===== src/rtl/riscv_ras.sv =====
// riscv_ras: return-address stack for jal/jalr target prediction.
// Decodes each fetched instruction using the RISC-V link-register hints:
// calls push pc+4, returns pop, and a return-and-call replaces the top.
// The stack is circular, so a push while full silently drops the oldest entry.
//
// Optional feature: define RAS_CHECKPOINT_EN to add a {sp,count} snapshot
// that can be saved and restored (mispredict flush). Without it the ckpt
// inputs are ignored and no snapshot registers exist.
//
// Ports:
//   clk, rst       clock, synchronous active-high reset
//   instr_valid    instr/pc valid this cycle
//   instr, pc      fetched instruction and its address
//   ckpt_save      snapshot sp/count
//   ckpt_restore   restore the snapshot
//   pred_valid     instr is a return and the stack is non-empty
//   pred_target    current top entry
//   count          live entries, 0..DEPTH
//   empty, full    count == 0 / count == DEPTH
//   overflow       1-cycle pulse after a push while full
//   underflow      1-cycle pulse after a pop while empty
module riscv_ras #(
    parameter int unsigned DEPTH = 8,
    parameter int unsigned XLEN  = 32,
    localparam int unsigned CNT_W = $clog2(DEPTH) + 1
) (
    input  logic             clk,
    input  logic             rst,
    input  logic             instr_valid,
    input  logic [31:0]      instr,
    input  logic [XLEN-1:0]  pc,
    input  logic             ckpt_save,
    input  logic             ckpt_restore,
    output logic             pred_valid,
    output logic [XLEN-1:0]  pred_target,
    output logic [CNT_W-1:0] count,
    output logic             empty,
    output logic             full,
    output logic             overflow,
    output logic             underflow
);

    localparam int unsigned SP_W = $clog2(DEPTH);

    logic [XLEN-1:0]  mem_q [DEPTH];
    logic [SP_W-1:0]  sp_q, sp_d;
    logic [CNT_W-1:0] cnt_q, cnt_d;
    logic             ovf_q, ovf_d;
    logic             unf_q, unf_d;

    logic             wr_en;
    logic [SP_W-1:0]  wr_idx;
    logic [XLEN-1:0]  link_addr;
    logic [SP_W-1:0]  top_idx;

    // Instruction decode
    logic [6:0] opcode;
    logic [4:0] rd, rs1;
    logic       rd_link, rs1_link, is_jal, is_jalr;
    logic       do_push, do_pop, do_repl;

    assign opcode   = instr[6:0];
    assign rd       = instr[11:7];
    assign rs1      = instr[19:15];
    assign rd_link  = (rd == 5'd1) || (rd == 5'd5);
    assign rs1_link = (rs1 == 5'd1) || (rs1 == 5'd5);
    assign is_jal   = instr_valid && (opcode == 7'b1101111);
    assign is_jalr  = instr_valid && (opcode == 7'b1100111);

    assign do_push = (is_jal && rd_link)
                   || (is_jalr && rd_link && (!rs1_link || (rd == rs1)));
    assign do_pop  = is_jalr && !rd_link && rs1_link;
    assign do_repl = is_jalr && rd_link && rs1_link && (rd != rs1);

    assign link_addr = pc + XLEN'(4);
    assign top_idx   = sp_q - SP_W'(1);

    // Checkpoint: restore wins over save, and either one drops the decode update.
    logic ckpt_block;
`ifdef RAS_CHECKPOINT_EN
    logic [SP_W-1:0]  snap_sp_q;
    logic [CNT_W-1:0] snap_cnt_q;
    logic             unused_bits;

    assign ckpt_block  = ckpt_save || ckpt_restore;
    assign unused_bits = ^{instr[31:20], instr[14:12]};

    always_ff @(posedge clk) begin
        if (rst) begin
            snap_sp_q  <= '0;
            snap_cnt_q <= '0;
        end else if (ckpt_save && !ckpt_restore) begin
            snap_sp_q  <= sp_q;
            snap_cnt_q <= cnt_q;
        end
    end
`else
    logic unused_bits;

    assign ckpt_block  = 1'b0;
    assign unused_bits = ^{instr[31:20], instr[14:12], ckpt_save, ckpt_restore};
`endif

    // Next-state
    always_comb begin
        sp_d   = sp_q;
        cnt_d  = cnt_q;
        ovf_d  = 1'b0;
        unf_d  = 1'b0;
        wr_en  = 1'b0;
        wr_idx = sp_q;
`ifdef RAS_CHECKPOINT_EN
        if (ckpt_restore) begin
            sp_d  = snap_sp_q;
            cnt_d = snap_cnt_q;
        end
`endif
        if (!ckpt_block) begin
            // Replace on an empty stack degenerates to a push.
            if (do_push || (do_repl && empty)) begin
                wr_en = 1'b1;
                sp_d  = sp_q + SP_W'(1);
                if (full) ovf_d = 1'b1;
                else      cnt_d = cnt_q + CNT_W'(1);
            end else if (do_repl) begin
                wr_en  = 1'b1;
                wr_idx = top_idx;
            end else if (do_pop) begin
                if (empty) begin
                    unf_d = 1'b1;
                end else begin
                    sp_d  = top_idx;
                    cnt_d = cnt_q - CNT_W'(1);
                end
            end
        end
    end

    always_ff @(posedge clk) begin
        if (rst) begin
            sp_q  <= '0;
            cnt_q <= '0;
            ovf_q <= 1'b0;
            unf_q <= 1'b0;
            for (int i = 0; i < int'(DEPTH); i++) mem_q[i] <= '0;
        end else begin
            sp_q  <= sp_d;
            cnt_q <= cnt_d;
            ovf_q <= ovf_d;
            unf_q <= unf_d;
            if (wr_en) mem_q[wr_idx] <= link_addr;
        end
    end

    // Outputs
    assign count       = cnt_q;
    assign empty       = (cnt_q == '0);
    assign full        = (cnt_q == CNT_W'(DEPTH));
    assign overflow    = ovf_q;
    assign underflow   = unf_q;
    assign pred_target = mem_q[top_idx];
    assign pred_valid  = !rst && (do_pop || do_repl) && !empty;

endmodule

===== config.mk =====
export PLATFORM = ihp-sg13g2
export DESIGN_NAME = riscv_ras
export DESIGN_NICKNAME = d
export VERILOG_FILES = /design/src/rtl/riscv_ras.sv
export SDC_FILE = /design/constraint.sdc
export NUM_CORES = 1
export LEC_CHECK = 0
export BUFFER_PORTS_ARGS = -buffer_cell sg13g2_buf_2
export CORE_MARGIN = 20
export CORE_UTILIZATION = 45
export DETAILED_ROUTE_END_ITERATION = 8
export PLACE_DENSITY = 0.75
export SLEW_MARGIN = 40
export SYNTH_ARGS = -nofsm -noshare
export SYNTH_HDL_FRONTEND = slang
export SYNTH_SLANG_ARGS = --single-unit

===== constraint.sdc =====
create_clock -name clk -period 1.4 [get_ports clk]
set_clock_uncertainty 0.05 [all_clocks]
set_input_delay 0 -clock clk [delete_from_list [all_inputs] [get_ports clk]]
set_output_delay 0 -clock clk [all_outputs]
set_load 0.03 [all_outputs]

==> results of run 1 <==
[cell usage after synthesis, drive strengths merged, types with 7 or more instances]
cell,number
mux2,302
dfrbpq,265
nor2b,261
buf,99
mux4,64
xnor2,24
nand4,23
nand2,19
nand3,17
nor2,16
xor2,10
inv,9
nor3,9
and2,8
and4,7
[report_power, final]
part / total (mW) / internal [mW] / switching [mW]
clock: 7.06 / 4.71 / 2.35
sequential: 10.3 / 10.3 / 0.000126
combinational: 0.449 / 0.139 / 0.310
[state kept, by name (all words and copies together), names as in the netlist]
signal and count:
mem_q 256, count 4, sp_q 3, overflow 1, underflow 1
[routing by layer]
layer | track usage (%) | vias to the layer above | share of wire, % | wire (µm)
Metal3 | 12.88 | 87 | 43 | 20920
Metal5 | 0 | - | 0.014 | 7
Metal4 | 0 | 2 | 1.4 | 693
Metal1 | - | 5190 | - | -
Metal2 | 20.16 | 4491 | 56 | 27560
[what timing repair did]
item	in CTS	in global routing
resized for setup	80	86
hold buffers	7	0
hold endpoints to repair	31	0
endpoints found under the setup margin	165	251
gates cloned	0	0
setup buffers	7	35
pin swaps	5	8
[worst register-to-register path: stages, from the launching register on]
cell and delay (ps):
dfrbpq_2 210, buf_8 90, buf_16 70, nor2_2 60, and2_1 110, and4_1 160
mux2_1 110, buf_8 110, buf_8 110, mux2_1 170
[logic make-up after synthesis]
| logic type | synth area share, % |
|---|---|
| other cells | 0.02795 |
| xor+xnor | 1.900 |
| compound gates | 0.4751 |
| buf+inv | 3.570 |
| flops | 49.99 |
| simple gates | 13.55 |
| mux | 30.49 |
[cell type report]
type	count	area, µm²
Fill cell	2625	21880
Sequential cell	265	12990
Multi-Input combinational cell	789	12130
Timing Repair Buffer	330	5184
Clock buffer	50	2072
Tie cell	265	1923
Inverter	9	54.43
Clock inverter	1	5.443
[per-stage QoR]
step,instance area (µm²),power (mW)
after floorplan,28150,10.57
after global placement,30400,10.75
after detailed placement,30400,10.76
after CTS,33100,17.78
after global routing,34360,18.11
final,34360,17.76
[path summary, 6_finish.rpt]
path | to | from | slack (ps)
min reg2reg | mem_q[7][11] | mem_q[7][11] | 330
max reg2reg | mem_q[3][0] | sp_q[1] | 4
max | mem_q[3][0] | sp_q[1] | 4
min | mem_q[6][31] | pc[31] | 30
[cells in the final DEF (no fill, tap or decap), drive strengths merged, types with 8 or more instances in the layout]
cell type and instances:
nand4 23, nor3 9, buf 373, xor2 10, mux4 64, xnor2 24, nand3 17, and2 8
mux2 302, tiehi 265, nand2 19, nor2b 261, dfrbpq 265, inv 10, nor2 16
==> results.md, run 1 <==
* Worst slack at placement at -65.38 ps
* Initial Util at 46.17%
* Status: finished clean
* Final #Nets at ~1800
* First-pass GRT wire length at approximately 75000 µm
* RePlAce Congestion at 0.5290
* Min cycle time layout at around 1400 ps
* Worst-margin pin slew at 439.4 ps
* Fraction of layout cells with a size suffix above 1 at 17.79%
* Crit-path max FO at 8
* Pin count of the biggest net entering global routing at 9
* Area Growth Syn to Fin at 32.33%
* Cell mode on critical path: buf_8
* First drt pass iteration count at 4
* CP startpoint kind: flip-flop
* Fin util at between 60 and 70%
* Gate Count Post-Synth at between 1000 and 1500
* VDD IR max at 7.481 mV
* Total congestion overflow at 0
* DRC Markers at 0
* Full die area at 78530 µm²
* Min Hold Slack at approximately 32 ps
* Worst Path Required at about 1500 ps
* TNS Setup at 0 ps
* Mapped Area at 25970 µm²
* Max Fclk at about 720 MHz
* Tap cells at 0
* Row count at 62
* PnR worst setup slack at between 3 and 4 ps
* CTS clk-pin slew, worst paths at roughly 30 ps
* Antenna violations before repair at 0
* Period utilisation layout at ~100%
* CP delay by family, top: buffers and inverters
* Clock insertion delay at the later pin of the skew report at approximately 300 ps
* Vias post-DR at a little under 10000
* Routed Antenna Nets at 0
* Via density at ~5.7
* CTS tree: built
* Number of max-fanout violations in the final report at 0
* Yosys cell types at 32
* Seq/Total Area, Yosys at roughly half
* Max Slew Vio Count at 0
* Die height at between 200 and 300 µm
* Power per cell area at 516.9 nW/µm²
* Unrepaired setup endpoints after global routing: yes
* Root buffer cell: buf_8
* Floorplan core area at 56250 µm²
* Worst Setup End Kind: flip-flop
* Inst Count DP at between 1500 and 2000
* Number of port buffers at 92
* Overall die width at approximately 280 µm
* Hold WC Path Type: in -> reg
* CTS Buffer Depth at 3
* Data arrival time of the worst path at between 1500 and 2000 ps
* GRT Util Overall at under 10%
* H-tree Lvls at 3
* Min-Delay Path Depth at 4
* Worst Path Buf+Inv at 4
* Primary FF master, synth: dfrbpq_1
* CP max stage cell: dfrbpq_2
* Crit-path max cell delay at 210 ps
* Syn_area_per_cell at between 20 and 25 µm²
* Total CTS buffers at 43
* # IOs at 110
* N_diodes at 0
* Final setup fails at 0
* Detailed Place HPWL at ~35000 µm
* Max Cap Viol at 0
* Vias in the first global route at between 10000 and 15000
* Stages on worst setup path at 9
* 1st-iter DRT viols at 417
* Leak at between 1500 and 2000 nW
* Slew HR at between 80% and 90%
* Yosys top cell area share at between 40 and 50%
* R2R cell count at 9
* Synth top area cells: dfrbpq_1 (50%), mux2_1 (21%), mux4_1 (9.4%), nor2b_1 (9.1%), buf_1 (1.7%)
* Register bit total from synthesis at ~270
* Hold Violations, Final at 0
* YS warnings at 1
* CTS Sinks at between 200 and 300
* Setup CP Type: reg -> reg
* Synth area leader: dfrbpq_1
* Finished Layout Cells at ~1700
* Final WL at 49180 µm
* CP cell instances: buf_8 -> buf_16 -> nor2_2 -> and2_1 -> and4_1 -> mux2_1 -> buf_8 -> buf_8 -> mux2_1
* WL/cell at between 20 and 30 µm
(Power assumes the default switching activity.)
==> run 2: changes to the inputs <==
==> constraint.sdc (replaced) <==
create_clock -name clk -period 1.4 [get_ports clk]
set_clock_uncertainty 0.05 [all_clocks]
set_input_delay 0 -clock clk [delete_from_list [all_inputs] [get_ports clk]]
set_output_delay 0 -clock clk [all_outputs]
set_load 0.02 [all_outputs]
==> run 2 against run 1 <==
The run now ends with setup timing unresolved. Clock power barely moved. Clock-buffer cell count unchanged. Global-route usage is essentially flat. Die area stayed put. Worst hold slack got worse by 5.6 ps. Critical path type is now in -> reg. Critical endpoint is now mem_q[6][30]. Largest cell class unchanged. Largest power group unchanged.
==> results.md, run 2 (synthesis gave the netlist of run 1 again) <==
* Worst reg2reg startpoint: count[0]
* Row count at between 60 and 70
* Routed Antenna Nets at 0
* Tap cells at 0
* Comb power frac at between 2 and 3%
* Status: finished with violations
* CP cell instances: dlygate4sd3_1 -> buf_2 -> and4_1 -> buf_1 -> nand4_1 -> mux2_2 -> buf_16 -> buf_16 -> mux2_1
* Reg2Reg Capture Point: mem_q[2][24]
* GR Util Metal2 at 20.12%
* Psw at between 2 and 3 mW
* Overall die width at 280.2 µm
* RePlAce Congestion at roughly 0.52
* Metal4 WL at about 660 µm
* Final setup fails at 2
* Cell mode on critical path: buf_16
* Power per cell area at between 500 and 600 nW/µm²
* 1st-iter DRT viols at approximately 370
* Via density at between 5 and 6
* Sequential power share at between 50% and 60%
* GRT Metal4 Usage at less than 1%
* Crit-path max cell delay at approximately 350 ps
* Setup crit start: instr[2]
* Setup CP Type: in -> reg
* Slew HR at about 83%
* CTS tree: built
* Area Growth Syn to Fin at 33.52%
* Final #Nets at around 1800
* N_diodes at 0
* Unrepaired setup endpoints after global routing: yes
* Most used routing layer in global routing: Metal2
* First drt pass iteration count at 4
* CP max stage cell: dlygate4sd3_1
* CTS Buffer Depth at 3
* DRC Markers at 0
* Hold Violations, Final at 0
* Total congestion overflow at 0
* GRT Util Overall at between 8 and 9%
* CP delay by family, top: buffers and inverters
* Sw Ratio at 14.81%
* Final WL at between 50000 and 60000 µm
* First-pass GRT wire length at around 75000 µm
* Full die area at slightly below 80000 µm²
* Worst Path Required at approximately 1500 ps
* CTS clk-pin slew, worst paths at around 30 ps
* Worst-margin pin slew at about 440 ps
* Hold WC Path Type: in -> reg
* Hold Startpoint: pc[17]
* Stages on worst setup path at 9
* Failing checks: setup timing
* Floorplan core area at roughly 56000 µm²
* Max Fclk at slightly above 700 MHz
* Min cycle time layout at 1408 ps
* Worst Path Buf+Inv at 5
* Number of max-fanout violations in the final report at 0
* # IOs at 110
* CP startpoint kind: input pin
* Fin area at between 30000 and 40000 µm²
* Worst Setup End Kind: flip-flop
* Max Slew Vio Count at 0
* Vias post-DR at 9848
* Period utilisation layout at 100.6%
* Most frequent cells in the layout: mux2_1 (284), tiehi (265), nor2b_1 (259), dfrbpq_1 (258), buf_1 (101)
* Metal3 usage at 12.77%
* Placed cell area at 30190 µm²
* Pin count of the biggest net entering global routing at 9
* CP Capture Point: mem_q[6][30]
* Reg2reg setup slack at 0 ps
* Clock Power Share at 39.6%
* Crit-path max FO at 7
* Pint at 15.10 mW
* Commonest non-fill, non-tap cell in the layout: mux2_1
* Fraction of layout cells with a size suffix above 1 at between 10% and 20%
* Max Cap Viol at 0
* Die height at around 280 µm
* Initial Util at 46.17%
* H-tree Lvls at 3
* Max reg flops at around 260
* DRT Metal2 WL at 28690 µm
* Number of port buffers at between 90 and 100
* Antenna violations before repair at 0
* Worst slack at placement at -111.6 ps
* Detailed Place HPWL at ~36000 µm
* Most flops, register: mem_q
* Vias in the first global route at 10756
* Leak at 1662 nW
* WL/cell at about 29 µm
* Metal3 wire length at between 20000 and 25000 µm
* Data arrival time of the worst path at 1540 ps
* Root buffer cell: buf_8
* Clock insertion delay at the later pin of the skew report at 310 ps
* PnR worst setup slack at -8.015 ps
* R2R cell count at 8
* CTS Sinks at 265
* Total CTS buffers at 43
* # fillers at around 2600
* VDD IR max at 7.547 mV
[run 2: cell types whose count changed in the layout (fill, tap and decap cells not counted), moves of 3 or more]
cell / previous run / this run
buf_8: 70 / 73
buf_16: 76 / 85
buf_4: 32 / 23
mux2_2: 15 / 18
mux2_1: 287 / 284
buf_1: 105 / 101
[run 2: worst reg2reg max path, stage delays in order (launching register included)]
cell	delay [ps]
dfrbpq_2	180
nor3_2	40
buf_2	80
a221oi_1	190
buf_8	140
mux2_2	230
buf_8	120
buf_16	90
mux2_1	140
[run 2: power by group through the flow]
stage               Sequential [mW]  Clock [mW]  Combinational (mW)
detailed placement             10.3           0               0.418
CTS                            10.3        7.07               0.425
global route                   10.3        7.34               0.498
floorplan                      10.3           0               0.223
global placement               10.3           0               0.411
finish                         10.3        7.03               0.448
[run 2: final cells by class]
class / instances / area [µm²] / area share, %
clock buffers: 50 / 2072 / 5.976
clock inverters: 1 / 5.443 / 0.01570
inverters: 9 / 61.69 / 0.1779
multi-input cells: 789 / 12130 / 34.98
flip-flops and latches: 265 / 12990 / 37.48
tie cells: 265 / 1923 / 5.547
repair buffers: 329 / 5489 / 15.83
[run 2: through the flow]
stage          TNS, ps  instances  hold slack [ps]  power, mW  util (%)
6_report        -9.718       1708            26.82      17.73     61.65
5_1_grt          -8767       1708            11.73      18.09     61.65
4_1_cts         -12.89       1685           0.3151      17.75     58.78
3_5_place_dp     -6341       1609            195.7      10.76     53.68
3_3_place_gp     -2057       1609            195.5      10.75     53.68
2_1_floorplan    -1833       1427            141.8      10.57         -
[run 2: how the worst min path moves through the flow]
stage | depth (start not counted) | slack [ps] | endpoint
after floorplan | 0 | 140 | overflow
after global placement | 1 | 200 | overflow
after detailed placement | 1 | 200 | overflow
after CTS | 4 | 0.3 | mem_q[1][29]
after global routing | 4 | 10 | mem_q[7][22]
final | 4 | 30 | mem_q[1][17]
[run 2: per-layer routing]
metal / vias up / share of wire, %
Metal2: 4518 / 57
Metal4: 0 / 1.3
Metal3: 127 / 42
Metal1: 5203 / -
Metal5: - / 0
[run 2: what timing repair did]
| action | 4_1_cts | 5_1_grt |
|---|---|---|
| setup buffers | 21 | 22 |
| hold endpoints to repair | 17 | 1 |
| hold buffers | 4 | 1 |
| pin swaps | 4 | 9 |
| setup endpoints to repair | 152 | 266 |
| gates resized for setup | 76 | 127 |
==> run 3: changes to the inputs <==
--- a/config.mk
+++ b/config.mk
@@ -10,6 +10,7 @@
 export CORE_UTILIZATION = 45
 export DETAILED_ROUTE_END_ITERATION = 8
 export PLACE_DENSITY = 0.75
+export REMOVE_ABC_BUFFERS = 1
 export SLEW_MARGIN = 40
 export SYNTH_ARGS = -nofsm -noshare
 export SYNTH_HDL_FRONTEND = slang
==> run 3 against run 2 <==
The flow now finishes without violations. Maximum frequency increased by 2.1%. Clock power about the same. First-iteration DRC count increased by 10%. Setup slack improved by 28 ps. Sequential power about the same. Via count decreased by 2.0%. Critical endpoint is now mem_q[5][10].
==> results.md, run 3 (synthesis gave the netlist of run 1 again) <==
* Root buffer cell: buf_8
* Final setup fails at 0
* GRT Metal4 Usage at less than 1%
* DRC Markers at 0
* Worst Path Required at ~1500 ps
* Routed Antenna Nets at 0
* Max Fclk at between 700 and 800 MHz
* Final #Nets at 1758
* Pin count of the biggest net entering global routing at 9
* Full die area at 78530 µm²
* Area Growth Syn to Fin at 29.64%
* CTS tree: built
* Total CTS buffers at between 40 and 50
* WL/cell at 28.80 µm
* Detailed Place HPWL at ~36000 µm
* Crit-path max FO at 8
* # fillers at roughly 2700
* Fin util at between 50 and 60%
* # IOs at 110
* Fraction of layout cells with a size suffix above 1 at between 10% and 20%
* Max Cap Viol at 0
* Die height at between 200 and 300 µm
* Min cycle time layout at 1380 ps
* Period utilisation layout at a little over nine tenths
* Tap cells at 0
* Fin area at 33670 µm²
* Metal3 usage at approximately an eighth
* Comb power frac at 2.6%
* GR Util Metal2 at 19.51%
* Data arrival time of the worst path at around 1500 ps
* Worst-margin pin slew at between 400 and 500 ps
* Antenna violations before repair at 0
* Max reg flops at 256
* Multi-input logic area at between 10000 and 15000 µm²
* Pint at around 15 mW
* 1st-iter DRT viols at ~410
* Total congestion overflow at 0
* H-tree Lvls at 3
* Unrepaired setup endpoints after global routing: yes
* VDD IR max at between 4 and 5 mV
* Via density at approximately 5.7
* Placed cell area at roughly 30000 µm²
* Most frequent cells in the layout: mux2_1 (288), tiehi (265), nor2b_1 (260), dfrbpq_1 (260), buf_2 (104)
* Vias post-DR at roughly 9700
* GRT Util Overall at slightly above 8%
* Status: finished clean
* Overall die width at 280.2 µm
* Most flops, register: mem_q
* CP startpoint kind: flip-flop
* Reg area at 12990 µm²
* Setup CP Type: reg -> reg
* Final WL at between 40000 and 50000 µm
* Clock Power Share at approximately two fifths
* Worst Setup End Kind: flip-flop
* Psw at 2.615 mW
* Power per cell area at 526.6 nW/µm²
* Number of max-fanout violations in the final report at 0
* Initial Util at 46.17%
* Row count at between 60 and 70
* Hold WC Path Type: in -> reg
* Most used routing layer in global routing: Metal2
* Floorplan core area at roughly 56000 µm²
* Sequential power share at between 50% and 60%
* Slew HR at a little over four fifths
* CTS Sinks at about 270
* Number of port buffers at 92
* Commonest non-fill, non-tap cell in the layout: mux2_1
* Min Hold Slack at about 25 ps
* First drt pass iteration count at 4
* Clock insertion delay at the later pin of the skew report at about 300 ps
* Leak at 1682 nW
* Vias in the first global route at between 10000 and 15000
* RePlAce Congestion at roughly 0.50
* CTS clk-pin slew, worst paths at approximately 30 ps
* Max Slew Vio Count at 0
* Sw Ratio at ~15%
* N_diodes at 0
* First-pass GRT wire length at about 75000 µm
* Hold Violations, Final at 0
* CTS Buffer Depth at 3
## run 3: cell types whose count changed in the layout (fill, tap and decap cells not counted), moves of 2 or more
cell | before | now
dfrbpq_1 | 258 | 260
buf_1 | 101 | 92
buf_16 | 85 | 58
buf_2 | 92 | 104
buf_8 | 73 | 77
inv_4 | 2 | 0
mux2_1 | 284 | 288
mux2_2 | 18 | 14
buf_4 | 23 | 31
dfrbpq_2 | 7 | 5
## run 3: metrics by stage
stage	setup TNS, ps	cells	total power, mW	worst slack (ps)
finish	0	1695	17.73	20.41
floorplan	-494880	1328	10.50	-1870
global placement	-6797	1617	10.77	-123.9
detailed placement	-9241	1617	10.78	-149.1
CTS	-216.8	1676	17.77	-25.78
global route	-2936	1695	18.11	-64.73
## run 3: cell type report
cell class                 instances  share of cell area (%)
timing repair buffer             316                   13.37
clock inverter                     1                 0.01617
clock buffer                      50                   6.155
multi-input combinational        789                   36.00
tie                              265                   5.713
sequential                       265                   38.59
inverter                           9                  0.1563
## run 3: repair_timing
| item | in CTS | in global routing |
|---|---|---|
| hold endpoints to repair | 17 | 0 |
| resized for setup | 71 | 60 |
| setup endpoints to repair | 117 | 259 |
| setup buffers | 4 | 19 |
| hold buffers | 4 | 0 |
| pin swaps | 4 | 8 |
## run 3: path summary, 6_finish.rpt
kind / start / endpoint / slack [ps] / cells past startpoint
max: sp_q[1] / mem_q[5][10] / 20 / 8
min: pc[13] / mem_q[1][13] / 30 / 4
max reg2reg: sp_q[1] / mem_q[5][10] / 20 / 8
min reg2reg: mem_q[6][7] / mem_q[6][7] / 330 / 2
## run 3: power by group through the flow
stage,registers (mW),logic [mW],clock network (mW)
3_3_place_gp,10.3,0.429,0
4_1_cts,10.3,0.443,7.07
2_1_floorplan,10.3,0.157,0
3_5_place_dp,10.3,0.436,0
6_report,10.3,0.457,7.01
5_1_grt,10.3,0.512,7.35
## run 3: critical path, stage by stage (launching register included)
cell,delay [ps]
dfrbpq_2,210
buf_2,90
nor2b_1,70
and2_1,110
nand4_1,160
mux2_2,220
buf_8,110
buf_8,100
mux2_1,130
## run 3: routing by layer
layer | up-vias | wire, µm
Metal1 | 5173 | -
Metal2 | 4381 | 26400
Metal3 | 99 | 21820
Metal4 | 0 | 607
Metal5 | - | 0
